$ cat src/rtl/uart_pkg.sv
// Shared UART definitions: receiver state encoding and frame constants.
package uart_pkg;

    typedef enum logic [2:0] {
        IDLE,
        START,
        DATA,
        STOP,
        BREAK
    } uart_state_e;

    localparam int UART_DATA_BITS          = 8;
    localparam int UART_MIN_CYCLES_PER_BIT = 3;

endpackage

$ cat src/rtl/sync_ff.sv
// Multi-stage synchroniser for an asynchronous single-bit input.
module sync_ff #(
    parameter int   STAGES      = 2,
    parameter logic RESET_VALUE = 1'b1
) (
    input  logic clk_i,
    input  logic rst_i,
    input  logic d_i,
    output logic q_o
);

    logic [STAGES-1:0] chain_q;

    always_ff @(posedge clk_i) begin
        if (rst_i) begin
            chain_q <= {STAGES{RESET_VALUE}};
        end else begin
            chain_q <= {chain_q[STAGES-2:0], d_i};
        end
    end

    assign q_o = chain_q[STAGES-1];

endmodule

$ cat src/rtl/uart_rx_sampler.sv
// UART 8N1 receive front end: synchronises rx, samples mid-bit, and emits
// good bytes, framing-error strobes and a line-break level separately.
//
// state | meaning
// IDLE  | waiting for rx low
// START | timing to mid start bit, rejecting glitches
// DATA  | shifting in 8 data bits, LSB first
// STOP  | sampling the stop bit
// BREAK | framing error seen, waiting for rx to return high
module uart_rx_sampler
    import uart_pkg::*;
#(
    parameter int CLOCK_SCALE_BITS = 16,
    parameter int SYNC_STAGES      = 2
) (
    input  logic                        clk_i,
    input  logic                        rst_i,
    input  logic [CLOCK_SCALE_BITS-1:0] cycles_per_bit_i,
    input  logic                        rx_i,
    output logic [7:0]                  data_out_o,
    output logic                        data_available_o,
    output logic                        framing_error_o,
    output logic                        line_break_o,
    output logic                        busy_o
);

    localparam int CW = CLOCK_SCALE_BITS + 1;

    logic          rx_s;
    uart_state_e   state_q;
    logic [CW-1:0] cnt_q;
    logic [CW-1:0] pm1_q;
    logic [CW-1:0] hm1_q;
    logic [CW-1:0] pm1_d;
    logic [CW-1:0] hm1_d;
    logic [CW-1:0] period_d;
    logic [2:0]    bit_cnt_q;
    logic [7:0]    shift_q;
    logic [7:0]    data_out_q;
    logic          data_available_q;
    logic          framing_error_q;

    sync_ff #(
        .STAGES      (SYNC_STAGES),
        .RESET_VALUE (1'b1)
    ) u_sync_rx (
        .clk_i (clk_i),
        .rst_i (rst_i),
        .d_i   (rx_i),
        .q_o   (rx_s)
    );

    // Bit timing is clamped to a minimum period and latched at frame start.
    always_comb begin
        pm1_d = {1'b0, cycles_per_bit_i};
        if (cycles_per_bit_i < CLOCK_SCALE_BITS'(UART_MIN_CYCLES_PER_BIT)) begin
            pm1_d = CW'(UART_MIN_CYCLES_PER_BIT);
        end
        period_d = pm1_d + CW'(1);
        hm1_d    = (period_d >> 1) - CW'(1);
    end

    always_ff @(posedge clk_i) begin
        if (rst_i) begin
            state_q          <= IDLE;
            cnt_q            <= '0;
            pm1_q            <= '0;
            hm1_q            <= '0;
            bit_cnt_q        <= '0;
            shift_q          <= '0;
            data_out_q       <= '0;
            data_available_q <= 1'b0;
            framing_error_q  <= 1'b0;
        end else begin
            data_available_q <= 1'b0;
            framing_error_q  <= 1'b0;
            case (state_q)
                IDLE: begin
                    if (!rx_s) begin
                        state_q <= START;
                        cnt_q   <= '0;
                        pm1_q   <= pm1_d;
                        hm1_q   <= hm1_d;
                    end
                end
                START: begin
                    if (cnt_q == hm1_q) begin
                        cnt_q     <= '0;
                        bit_cnt_q <= '0;
                        state_q   <= rx_s ? IDLE : DATA;
                    end else begin
                        cnt_q <= cnt_q + CW'(1);
                    end
                end
                DATA: begin
                    if (cnt_q == pm1_q) begin
                        cnt_q     <= '0;
                        shift_q   <= {rx_s, shift_q[7:1]};
                        bit_cnt_q <= bit_cnt_q + 3'd1;
                        if (bit_cnt_q == 3'(UART_DATA_BITS - 1)) begin
                            state_q <= STOP;
                        end
                    end else begin
                        cnt_q <= cnt_q + CW'(1);
                    end
                end
                STOP: begin
                    if (cnt_q == pm1_q) begin
                        cnt_q <= '0;
                        if (rx_s) begin
                            data_out_q       <= shift_q;
                            data_available_q <= 1'b1;
                            state_q          <= IDLE;
                        end else begin
                            framing_error_q <= 1'b1;
                            state_q         <= BREAK;
                        end
                    end else begin
                        cnt_q <= cnt_q + CW'(1);
                    end
                end
                BREAK: begin
                    if (rx_s) begin
                        state_q <= IDLE;
                    end
                end
                default: state_q <= IDLE;
            endcase
        end
    end

    assign data_out_o       = data_out_q;
    assign data_available_o = data_available_q;
    assign framing_error_o  = framing_error_q;
    assign line_break_o     = (state_q == BREAK);
    assign busy_o           = (state_q != IDLE);

endmodule

$ cat config.mk
export PLATFORM = asap7
export DESIGN_NAME = uart_rx_sampler
export DESIGN_NICKNAME = d
export VERILOG_FILES = /design/src/rtl/uart_pkg.sv /design/src/rtl/sync_ff.sv /design/src/rtl/uart_rx_sampler.sv
export SDC_FILE = /design/constraint.sdc
export NUM_CORES = 1
export LEC_CHECK = 0
export ABC_AREA = 1
export BUFFER_PORTS_ARGS = -buffer_cell BUFx2_ASAP7_75t_R
export CELL_PAD_IN_SITES_DETAIL_PLACEMENT = 0
export CELL_PAD_IN_SITES_GLOBAL_PLACEMENT = 2
export CORE_MARGIN = 1
export CORE_UTILIZATION = 45
export CORNER = TC
export CTS_BUF_LIST = BUFx2_ASAP7_75t_R
export CTS_CLUSTER_DIAMETER = 15
export DETAILED_ROUTE_END_ITERATION = 8
export PLACE_DENSITY_LB_ADDON = 0.2
export SLEW_MARGIN = 20
export SYNTH_ARGS = -nofsm -noshare
export SYNTH_HDL_FRONTEND = slang
export SYNTH_SLANG_ARGS = --single-unit
$ cat constraint.sdc
# times in ps, capacitances in fF
create_clock -name clk_i -period 590 [get_ports clk_i]
set_clock_uncertainty 15 [all_clocks]
set_input_delay 118 -clock clk_i [delete_from_list [all_inputs] [get_ports clk_i]]
set_output_delay 118 -clock clk_i [all_outputs]
set_load 2 [all_outputs]
Yosys cells after proc, flatten, opt, wreduce, memory -nomap -nowiden
Cells that the tools add are included.

Register bits: 77. Input bits: 19.

Reduce and logical (&&, ||, !) cells: 12. Add/sub/neg operators: 4. Magnitude comparators: 1. Eq/ne operators: 13. Bitwise logic cells: 3. Multiplexer cells: 19.

Operators by type and width (number): 17-bit two-way mux (3); 17-bit case mux with 3 select lines (1); 17-bit by 1-bit adder with 17-bit output (second input constant) (2); 17-bit == test (2); 3-bit two-way mux (9); 16-bit by 1-bit subtractor with 17-bit output (second input constant) (1); 16-bit by 2-bit less-than comparator with 1-bit output (second input constant) (1); 16-bit two-way mux (1); 3-bit case mux with 5 select lines (1); 2-bit != test (second input constant) (5); 3-bit by 2-bit == test with 1-bit output (second input constant) (2); 3-bit == test (second input constant) (2); 3-bit case mux with 2 select lines (1); 2-bit AND reduction (3); 3-bit AND reduction (2); 6-bit AND reduction (1); 3-bit nonzero test (2); 3-bit by 1-bit adder with 3-bit output (second input constant) (1); 3-bit by 1-bit == test with 1-bit output (second input constant) (1); 3-bit logical NOT (1); 1-bit inverter (3); 3-bit OR reduction (1); 1-bit two-way mux (2); 2-bit two-way mux (1); other kinds (3) (3).

Logic depth before layout (Yosys ltp)
Gate-level depths: netlist of run 1.

Word-level depth: 4. Mapped depth: 11. Depth with buffers taken out: 10.

Modules after synthesis
Synthesis of run 1 repeated with hierarchy kept, for this count alone.

Cell total of the unflattened synthesis: 600. Area, all modules: 73.702 um2.

Modules (own cells, without submodules): uart_rx_sampler (cells each 593, sequential area each 20.995 um2, instances 1, area an instance 72.681 um2); sync_ff (cells each 7, sequential area each 0.583 um2, instances 1, area an instance 1.021 um2).

Least setup slack after synthesis of run 1
Ideal clock, no wire load.

Kind: in2reg. From: input port cycles_per_bit_i[2]. To: register hm1_q[9]. Stages: 10. Path slack: 204.7 ps. Setup time: 20.7 ps. Data arrival time: 349.6 ps. Cell sequence: INVx1 NOR2x1 NAND2x2 NOR2x1 XOR2x2 AND2x2 INVx1 NOR2x2 NOR2x1 AOI21x1.

Word-level cells in the longest chain between the ends: 4.

Ends and longest elaborated chain: start: declaration (line uart_rx_sampler.sv:18) `input logic [CLOCK_SCALE_BITS-1:0] cycles_per_bit_i,`; 16-bit by 2-bit less-than comparator with 1-bit output (line uart_rx_sampler.sv:56) `if (cycles_per_bit_i < CLOCK_SCALE_BITS'(UART_MIN_CYCLES_PER_BIT)) begin`; 16-bit two-way mux * (line uart_rx_sampler.sv:56); 17-bit by 1-bit adder with 17-bit output * (line uart_rx_sampler.sv:59) `period_d = pm1_d + CW'(1);`; 16-bit by 1-bit subtractor with 17-bit output * (line uart_rx_sampler.sv:60) `hm1_d = (period_d >> 1) - CW'(1);`; end signal: assignment (line uart_rx_sampler.sv:83) `hm1_q <= hm1_d;`; end: declaration (line uart_rx_sampler.sv:33) `logic [CW-1:0] hm1_q;`.

Mark *: on every way between the ends. The rest lies on a longest branch, timed or not. A chain may end at the register's enable or synchronous reset.

Worst setup path in the final report of run 1
From: register cnt_q[0]. To: register cnt_q[12].

Word-level cells in the longest chain between the ends: 3. Elaborated cells on any way between the ends: 6. Classes of those cells: add/sub (1); eq/ne (2); mux (3).

Ends and longest elaborated chain: start: declaration (line uart_rx_sampler.sv:31) `logic [CW-1:0] cnt_q;`; start signal: assignment (line uart_rx_sampler.sv:92) `cnt_q <= cnt_q + CW'(1);`; start signal: assignment (line uart_rx_sampler.sv:104) `cnt_q <= cnt_q + CW'(1);`; start signal: assignment (line uart_rx_sampler.sv:119) `cnt_q <= cnt_q + CW'(1);`; 17-bit by 1-bit adder with 17-bit output, or another cell as far along (line uart_rx_sampler.sv:92, uart_rx_sampler.sv:104, uart_rx_sampler.sv:119); 17-bit two-way mux (on tied branches) (line uart_rx_sampler.sv:87, uart_rx_sampler.sv:96, uart_rx_sampler.sv:108); 17-bit case mux with 3 select lines * (line uart_rx_sampler.sv:77) `case (state_q)`.

Marks and branches as above.

==> key figures, run 1 <==
Critical path
  – Worst setup SP type: flip-flop
  – Worst R2R Start: cnt_q[0]$_SDFFE_PP0P_
  – Worst r2r path cells: 9
  – CP cell instances: XNOR2x1 -> AND3x1 -> NAND2x2 -> NOR2x2 -> NAND2x2 -> AND2x4 -> OAI21x1 -> BUFx3 -> NOR3x1
  – CP required: about 640 ps
  – Crit Path Category: reg -> reg
  – Cell mode on critical path: NAND2x2
  – Slowest stage cell, crit path: DFFHQNx1
  – Worst path arrival time: ~480 ps
  – Critical path endpoint category: flip-flop
  – Crit-path max FO: 13
  – Crit path largest cell delay: 94 ps
  – CP startpoint: cnt_q[0]$_SDFFE_PP0P_

Yosys
  – Most area-consuming cells after synthesis: DFFHQNx1 29%, AOI21x1 7.8%, XOR2x2 7.6%
  – Distinct cells, synth: 34
  – Net count after synthesis: 606
  – Cells after Synth: 587
  – Main synth FF type: DFFHQNx1
  – Cell area after synthesis: between 70 and 80 sq um
  – YS warnings: 1
  – Most common cell in the netlist: INVx1
  – Post-synth top area share: 0.293
  – Area leader, netlist: DFFHQNx1
  – Top cells by count, synth: 87 x INVx1, 74 x DFFHQNx1, 51 x NOR2x1, 49 x AOI21x1, 47 x NAND2x1
  – FFs w/ async S/R, synth: 0
  – Post-Syn Area per Cell: around 0.13 sq um
  – Sequential share of the synthesized area: 0.293
  – #FFs+latches synth: 74

Finish
  – Layout area overhead: 6.52%
  – Nets: about 630
  – Antenna diodes: 0
  – Post-route design area: around 80 sq um
  – Fraction of layout cells with a size suffix above 1: 0.275

Die
  – Die height: about 15 um
  – Initial core utilization: 0.455
  – # rows: 47
  – Ports: 31
  – Area of the core: approximately 160 sq um
  – Die area: approximately 220 sq um
  – Die Width: around 15 um

Clocking
  – Worst-skew pair later-pin latency: between 70 and 80 ps
  – H-tree Lvls: 3
  – Worst-path clk slew: roughly 48 ps
  – Hold buffers post-CTS: 0
  – Clk root buf: BUFx2
  – CTS tree: built
  – Post_cts resized: 0
  – # clock sinks: between 70 and 80
  – CTS Buf Count: 9
  – Setup Fix Bufs, Post-CTS: 0
  – Max clock buf depth: 2

Timing
  – Slew Limit Fails: 0
  – Final hold violation count: 0
  – Final period utilization: 0.730
  – Setup violators final: 0
  – Final worst-path setup slack: 159 ps
  – Worst slew pin tran: between 200 and 250 ps
  – Post-Route Setup TNS: 0 ps
  – Max-Slew Margin vs Limit: 0.332
  – Fmax: 2.32 GHz
  – RSZ-0062 raised after global routing: false
  – Minimum clock period: roughly 430 ps

Global routing
  – GRT Overall Usage: 0.0825
  – Pin count of the biggest net entering global routing: 36
  – Vias in the first global route: about 4500
  – Congestion Overflow GR: 0
  – First-pass GRT wire length: 2240 um

Routing
  – Via Count: ~4700
  – WL M3: 634 um
  – Wire length per cell: 1.94 um
  – M4 wire len: 68 um
  – DRC: 0
  – Detail-routed via count per cell: 6.58
  – Final wirelength: roughly 1400 um
  – Post-DRT Antenna Nets: 0
  – M2 WL: ~640 um
  – Drt first pass iters: 3
  – Initial DRC Count: 90

Placement
  – Final Wtd Congestion: around 0.54
  – Port Buffer Count: 30
  – Placed Area: ~77 sq um
  – Hpwl dp: ~1100 um
  – Pre-CTS setup slack: ~160 ps

Job
  – Max-cap viol count: 0

Power and ir drop
  – Worst VDD drop: between 0.001 and 0.0015 V
  – P_leak: between 60 and 70 nW
  – PD cells: roughly 5700 nW/um^2

Worst hold path
  – WHS Path Cells: 1
  – Hold path start: u_sync_rx.chain_q[0]$_SDFF_PP1_
  – Min-Delay Path Class: reg -> reg

Run status
  – Outcome: complete, no violations
-- state kept, by name (all words and copies together) (netlist names) --
| signal | flops |
|---|---|
| bit_cnt_q | 3 |
| cnt_q | 17 |
| data_available_o | 1 |
| data_out_o | 8 |
| framing_error_o | 1 |
| hm1_q | 15 |
| pm1_q | 16 |
| shift_q | 8 |
| state_q | 3 |
| u_sync_rx.chain_q | 2 |
-- worst max-delay path, delay by kind of cell, from the launching register on --
| family | cells | cell delay (ps) |
|---|---|---|
| AO/OA/AOI/OAI | 1 | 91 |
| XOR/XNOR | 1 | 39 |
| buffers and inverters | 1 | 58 |
| flip-flops | 1 | 94 |
| AND/OR/NAND/NOR | 6 | 118 |
-- layer usage --
layer | part of all wire | vias up | GRT usage
M7 | 0 | - | 0
M6 | 0 | 0 | 0
M5 | 0.020 | 0 | 0.0225
M4 | 0.049 | 30 | 0.0205
M3 | 0.46 | 136 | 0.151
M2 | 0.47 | 2560 | 0.208
M1 | - | 1938 | -
-- kinds of logic after synthesis --
logic type / synth area share
and+or+nand+nor: 0.275
AOI/OAI and AO/OA: 0.231
buffers and inverters: 0.0826
DFF: 0.293
xor gates and xnor gates: 0.118
-- cell usage in the layout, fill, tap and decap left out, types with 18 or more instances in the layout --
cell | Yosys | final
DFFHQNx1 | 74 | 74
NOR2x1 | 51 | 51
AND2x2 | 18 | 18
AO21x1 | 29 | 29
NAND2x1 | 47 | 47
AOI21x1 | 49 | 49
BUFx2 | 12 | 39
AND3x1 | 25 | 25
INVx1 | 87 | 87
OA21x2 | 26 | 26
XOR2x2 | 35 | 35
OAI21x1 | 24 | 24
-- area by class of cell --
| type | instances | area (sq um) |
|---|---|---|
| sequential | 74 | 21.6 |
| fill | 874 | 83.3 |
| multi-input combinational | 404 | 45.9 |
| tap | 94 | 2.74 |
| inverter | 88 | 3.86 |
| clock buffer | 9 | 0.656 |
| clock inverter | 7 | 1.17 |
| timing repair buffer | 33 | 2.45 |
-- power breakdown --
part / switching [mW] / internal (mW) / leakage (nW) / total [mW]
registers: 0.0162 / 0.166 / 16.3 / 0.182
logic: 0.104 / 0.0752 / 49.5 / 0.180
clock network: 0.0638 / 0.0234 / 1.55 / 0.0873
total: 0.184 / 0.265 / 67.3 / 0.449
-- worst paths after layout --
path                                          end  slack (ps)
setup / recovery           cnt_q[12]$_SDFFE_PP0P_         159
hold / removal    u_sync_rx.chain_q[1]$_SDFF_PP1_          30
setup reg to reg           cnt_q[12]$_SDFFE_PP0P_         159
hold reg to reg   u_sync_rx.chain_q[1]$_SDFF_PP1_          30
-- per-stage QoR --
stage | cells | utilization | total power, mW | hold slack (ps)
2_1_floorplan | 587 | - | 0.351 | 30.7
3_3_place_gp | 693 | 0.473 | 0.369 | 30.8
3_5_place_dp | 693 | 0.473 | 0.370 | 31.5
4_1_cts | 709 | 0.485 | 0.452 | 30.5
5_1_grt | 709 | 0.485 | 0.466 | 32.7
6_report | 709 | 0.485 | 0.449 | 30.5
Note: power is estimated with default switching activity, not from simulation.
==> run 2, diff against run 1 <==
- CORE_UTILIZATION: 45 -> 38
- clock period: 590 -> 380 ps (I/O delays scaled with it)
==> run 2 against run 1 <==
  * Sequential share of layout area down 0.63 points
  * First-iteration DRC count down 23%
  * Utilization down 6.5 points
  * Hold slack worse by 16 ps
  * Power up 57%
  * Non-clock buffer count up 15
  * Routed wire length up 1.0%
  * Sequential power up 55%
  * Via count down 0.66%
  * Global-route usage down 1.1 points
  * Largest power group is now combinational cells
==> key figures, run 2 (synthesis gave the netlist of run 1 again) <==
Clocking
  – Max clock buf depth: 2 (unchanged)
  – H-tree Lvls: 3 (unchanged)
  – CTS Buf Count: 9 (unchanged)
  – CTS tree: built
  – Post_cts resized: 0 (unchanged)
  – Clk root buf: BUFx2
  – Setup Fix Bufs, Post-CTS: 0 (unchanged)
  – # clock sinks: 74 (unchanged)
  – Hold buffers post-CTS: 0 (unchanged)
  – Worst-path clk slew: 47 ps (about the same)
  – Worst-skew pair later-pin latency: 70 ps (about the same)

Routing
  – Drt first pass iters: 3 (unchanged)
  – Initial DRC Count: 69 (-23%)
  – DRC: 0 (unchanged)
  – Via Count: 4633 (-0.66%)
  – Detail-routed via count per cell: 6.33 (-3.8%)
  – Wire length per cell: 1.90 um (-2.2%)
  – Post-DRT Antenna Nets: 0 (unchanged)
  – Final wirelength: 1390 um (+1.0%)

Placement
  – Final Wtd Congestion: 0.553 (+2.6%)
  – Port Buffer Count: 30 (unchanged)
  – Hpwl dp: 1140 um (+4.1%)

Die
  – Die Width: 15.9 um (+7.6%)
  – Ports: 31 (unchanged)
  – Area of the core: 191 sq um (+18%)
  – Die height: 15.9 um (+7.6%)
  – Initial core utilization: 0.385 (-0.0700)
  – Die area: 253 sq um (+16%)
  – # rows: 51 (+8.5%)

Finish
  – Multi-input logic area: 45.9 sq um (unchanged)
  – Top Registers: cnt_q: 17 flops, pm1_q: 16 flops, hm1_q: 15 flops
  – Nets: 644 (+2.4%)
  – Most frequent cells in the layout: 87 x INVx1, 74 x DFFHQNx1, 51 x NOR2x1
  – Reg with most FFs: cnt_q
  – Final core occ: 0.420 (-0.0649)
  – Layout area overhead: 9.01%
  – Antenna diodes: 0 (unchanged)
  – Reg area: 21.6 sq um (unchanged)
  – Max reg flops: 17 (unchanged)
  – Fraction of layout cells with a size suffix above 1: 0.292 (+0.0173)
  – Filler cell count in the final layout: 1018 (+16%)
  – Commonest non-fill, non-tap cell in the layout: INVx1

Critical path
  – Crit Path Category: reg -> reg
  – CP required: 418 ps (-223 ps)
  – Worst path arrival time: 388 ps (-94 ps)
  – Slowest stage cell, crit path: DFFHQNx1
  – Worst setup SP type: flip-flop
  – Critical path endpoint category: flip-flop
  – Bufs and invs on worst path: 2 (+1)
  – CP cell instances: INVx1 -> AOI22x1 -> AND2x2 -> AND2x2 -> NAND2x1 -> NOR2x1 -> OAI21x1 -> OAI21x1 -> BUFx6f -> NOR2x1
  – Crit-path max FO: 17 (+4)
  – Crit path largest cell delay: 94 ps (about the same)
  – Largest delay contributor family on the critical path: flip-flops

Global routing
  – Congestion Overflow GR: 0 (unchanged)
  – Pin count of the biggest net entering global routing: 40 (+11%)
  – Vias in the first global route: 4444 (-0.16%)
  – GRT Overall Usage: 0.0718 (-0.0107)
  – First-pass GRT wire length: 2260 um (+0.80%)

Power and ir drop
  – PD cells: 8790 nW/um^2 (+53%)
  – P_leak: 69.6 nW (+3.3%)
  – Worst VDD drop: 0.00300 V (+110%)
  – Power Total: 0.705 mW (+57%)

Timing
  – Max-Slew Margin vs Limit: 0.706 (+0.374)
  – Worst slew pin tran: 94.0 ps (-120 ps)
  – Fmax: 2.86 GHz (+23%)
  – Minimum clock period: 350 ps (-80.7 ps)
  – Hold Worst Slack: 14.7 ps (-15.8 ps)
  – Final hold violation count: 0 (unchanged)
  – Slew Limit Fails: 0 (unchanged)
  – RSZ-0062 raised after global routing: false
  – Post-Route Setup TNS: 0 ps (unchanged)
  – Setup violators final: 0 (unchanged)
  – Final period utilization: 0.921 (+0.191)

Run status
  – Outcome: complete, no violations

Worst hold path
  – Min-Delay Path Class: in -> reg

Job
  – Max-cap viol count: 0 (unchanged)
==> run 2: through the flow <==
step	cells	setup slack, ps	instance area [sq um]
after floorplan	587	36.7	73.6
after CTS	731	32.2	80.2
after global placement	715	10.7	78.1
final	732	30.0	80.2
after detailed placement	715	8.51	78.1
after global routing	732	18.5	80.2
==> run 2: worst paths after layout <==
check             cells after the start                         endpoint  slack, ps                            start
setup / recovery                     10           cnt_q[10]$_SDFFE_PP0P_         30            cnt_q[6]$_SDFFE_PP0P_
setup reg to reg                     10           cnt_q[10]$_SDFFE_PP0P_         30            cnt_q[6]$_SDFFE_PP0P_
hold reg to reg                       1  u_sync_rx.chain_q[1]$_SDFF_PP1_         30  u_sync_rx.chain_q[0]$_SDFF_PP1_
hold / removal                        2            pm1_q[8]$_SDFFE_PP0P_         15              cycles_per_bit_i[8]
==> run 2: area by class of cell <==
class                      count  area share
tap                          102      0.0371
multi-input combinational    404       0.573
inverter                      88      0.0482
timing repair buffer          48      0.0482
clock inverter                 7      0.0169
clock buffer                   9     0.00818
sequential                    74       0.269
==> run 2: where the power goes <==
part	leakage (nW)	total, mW	switching (mW)	internal, mW
registers	16.3	0.283	0.0247	0.258
logic	51.8	0.288	0.164	0.124
clock network	1.51	0.135	0.0988	0.0360
==> run 2: routing by layer <==
metal | share of wire | global-route usage | wire length, um
M2 | 0.47 | 0.174 | 656
M3 | 0.47 | 0.138 | 658
M4 | 0.029 | 0.0166 | 40
M5 | 0.024 | 0.0213 | 33
M6 | 0 | 0 | 0
M7 | 0 | 0 | 0
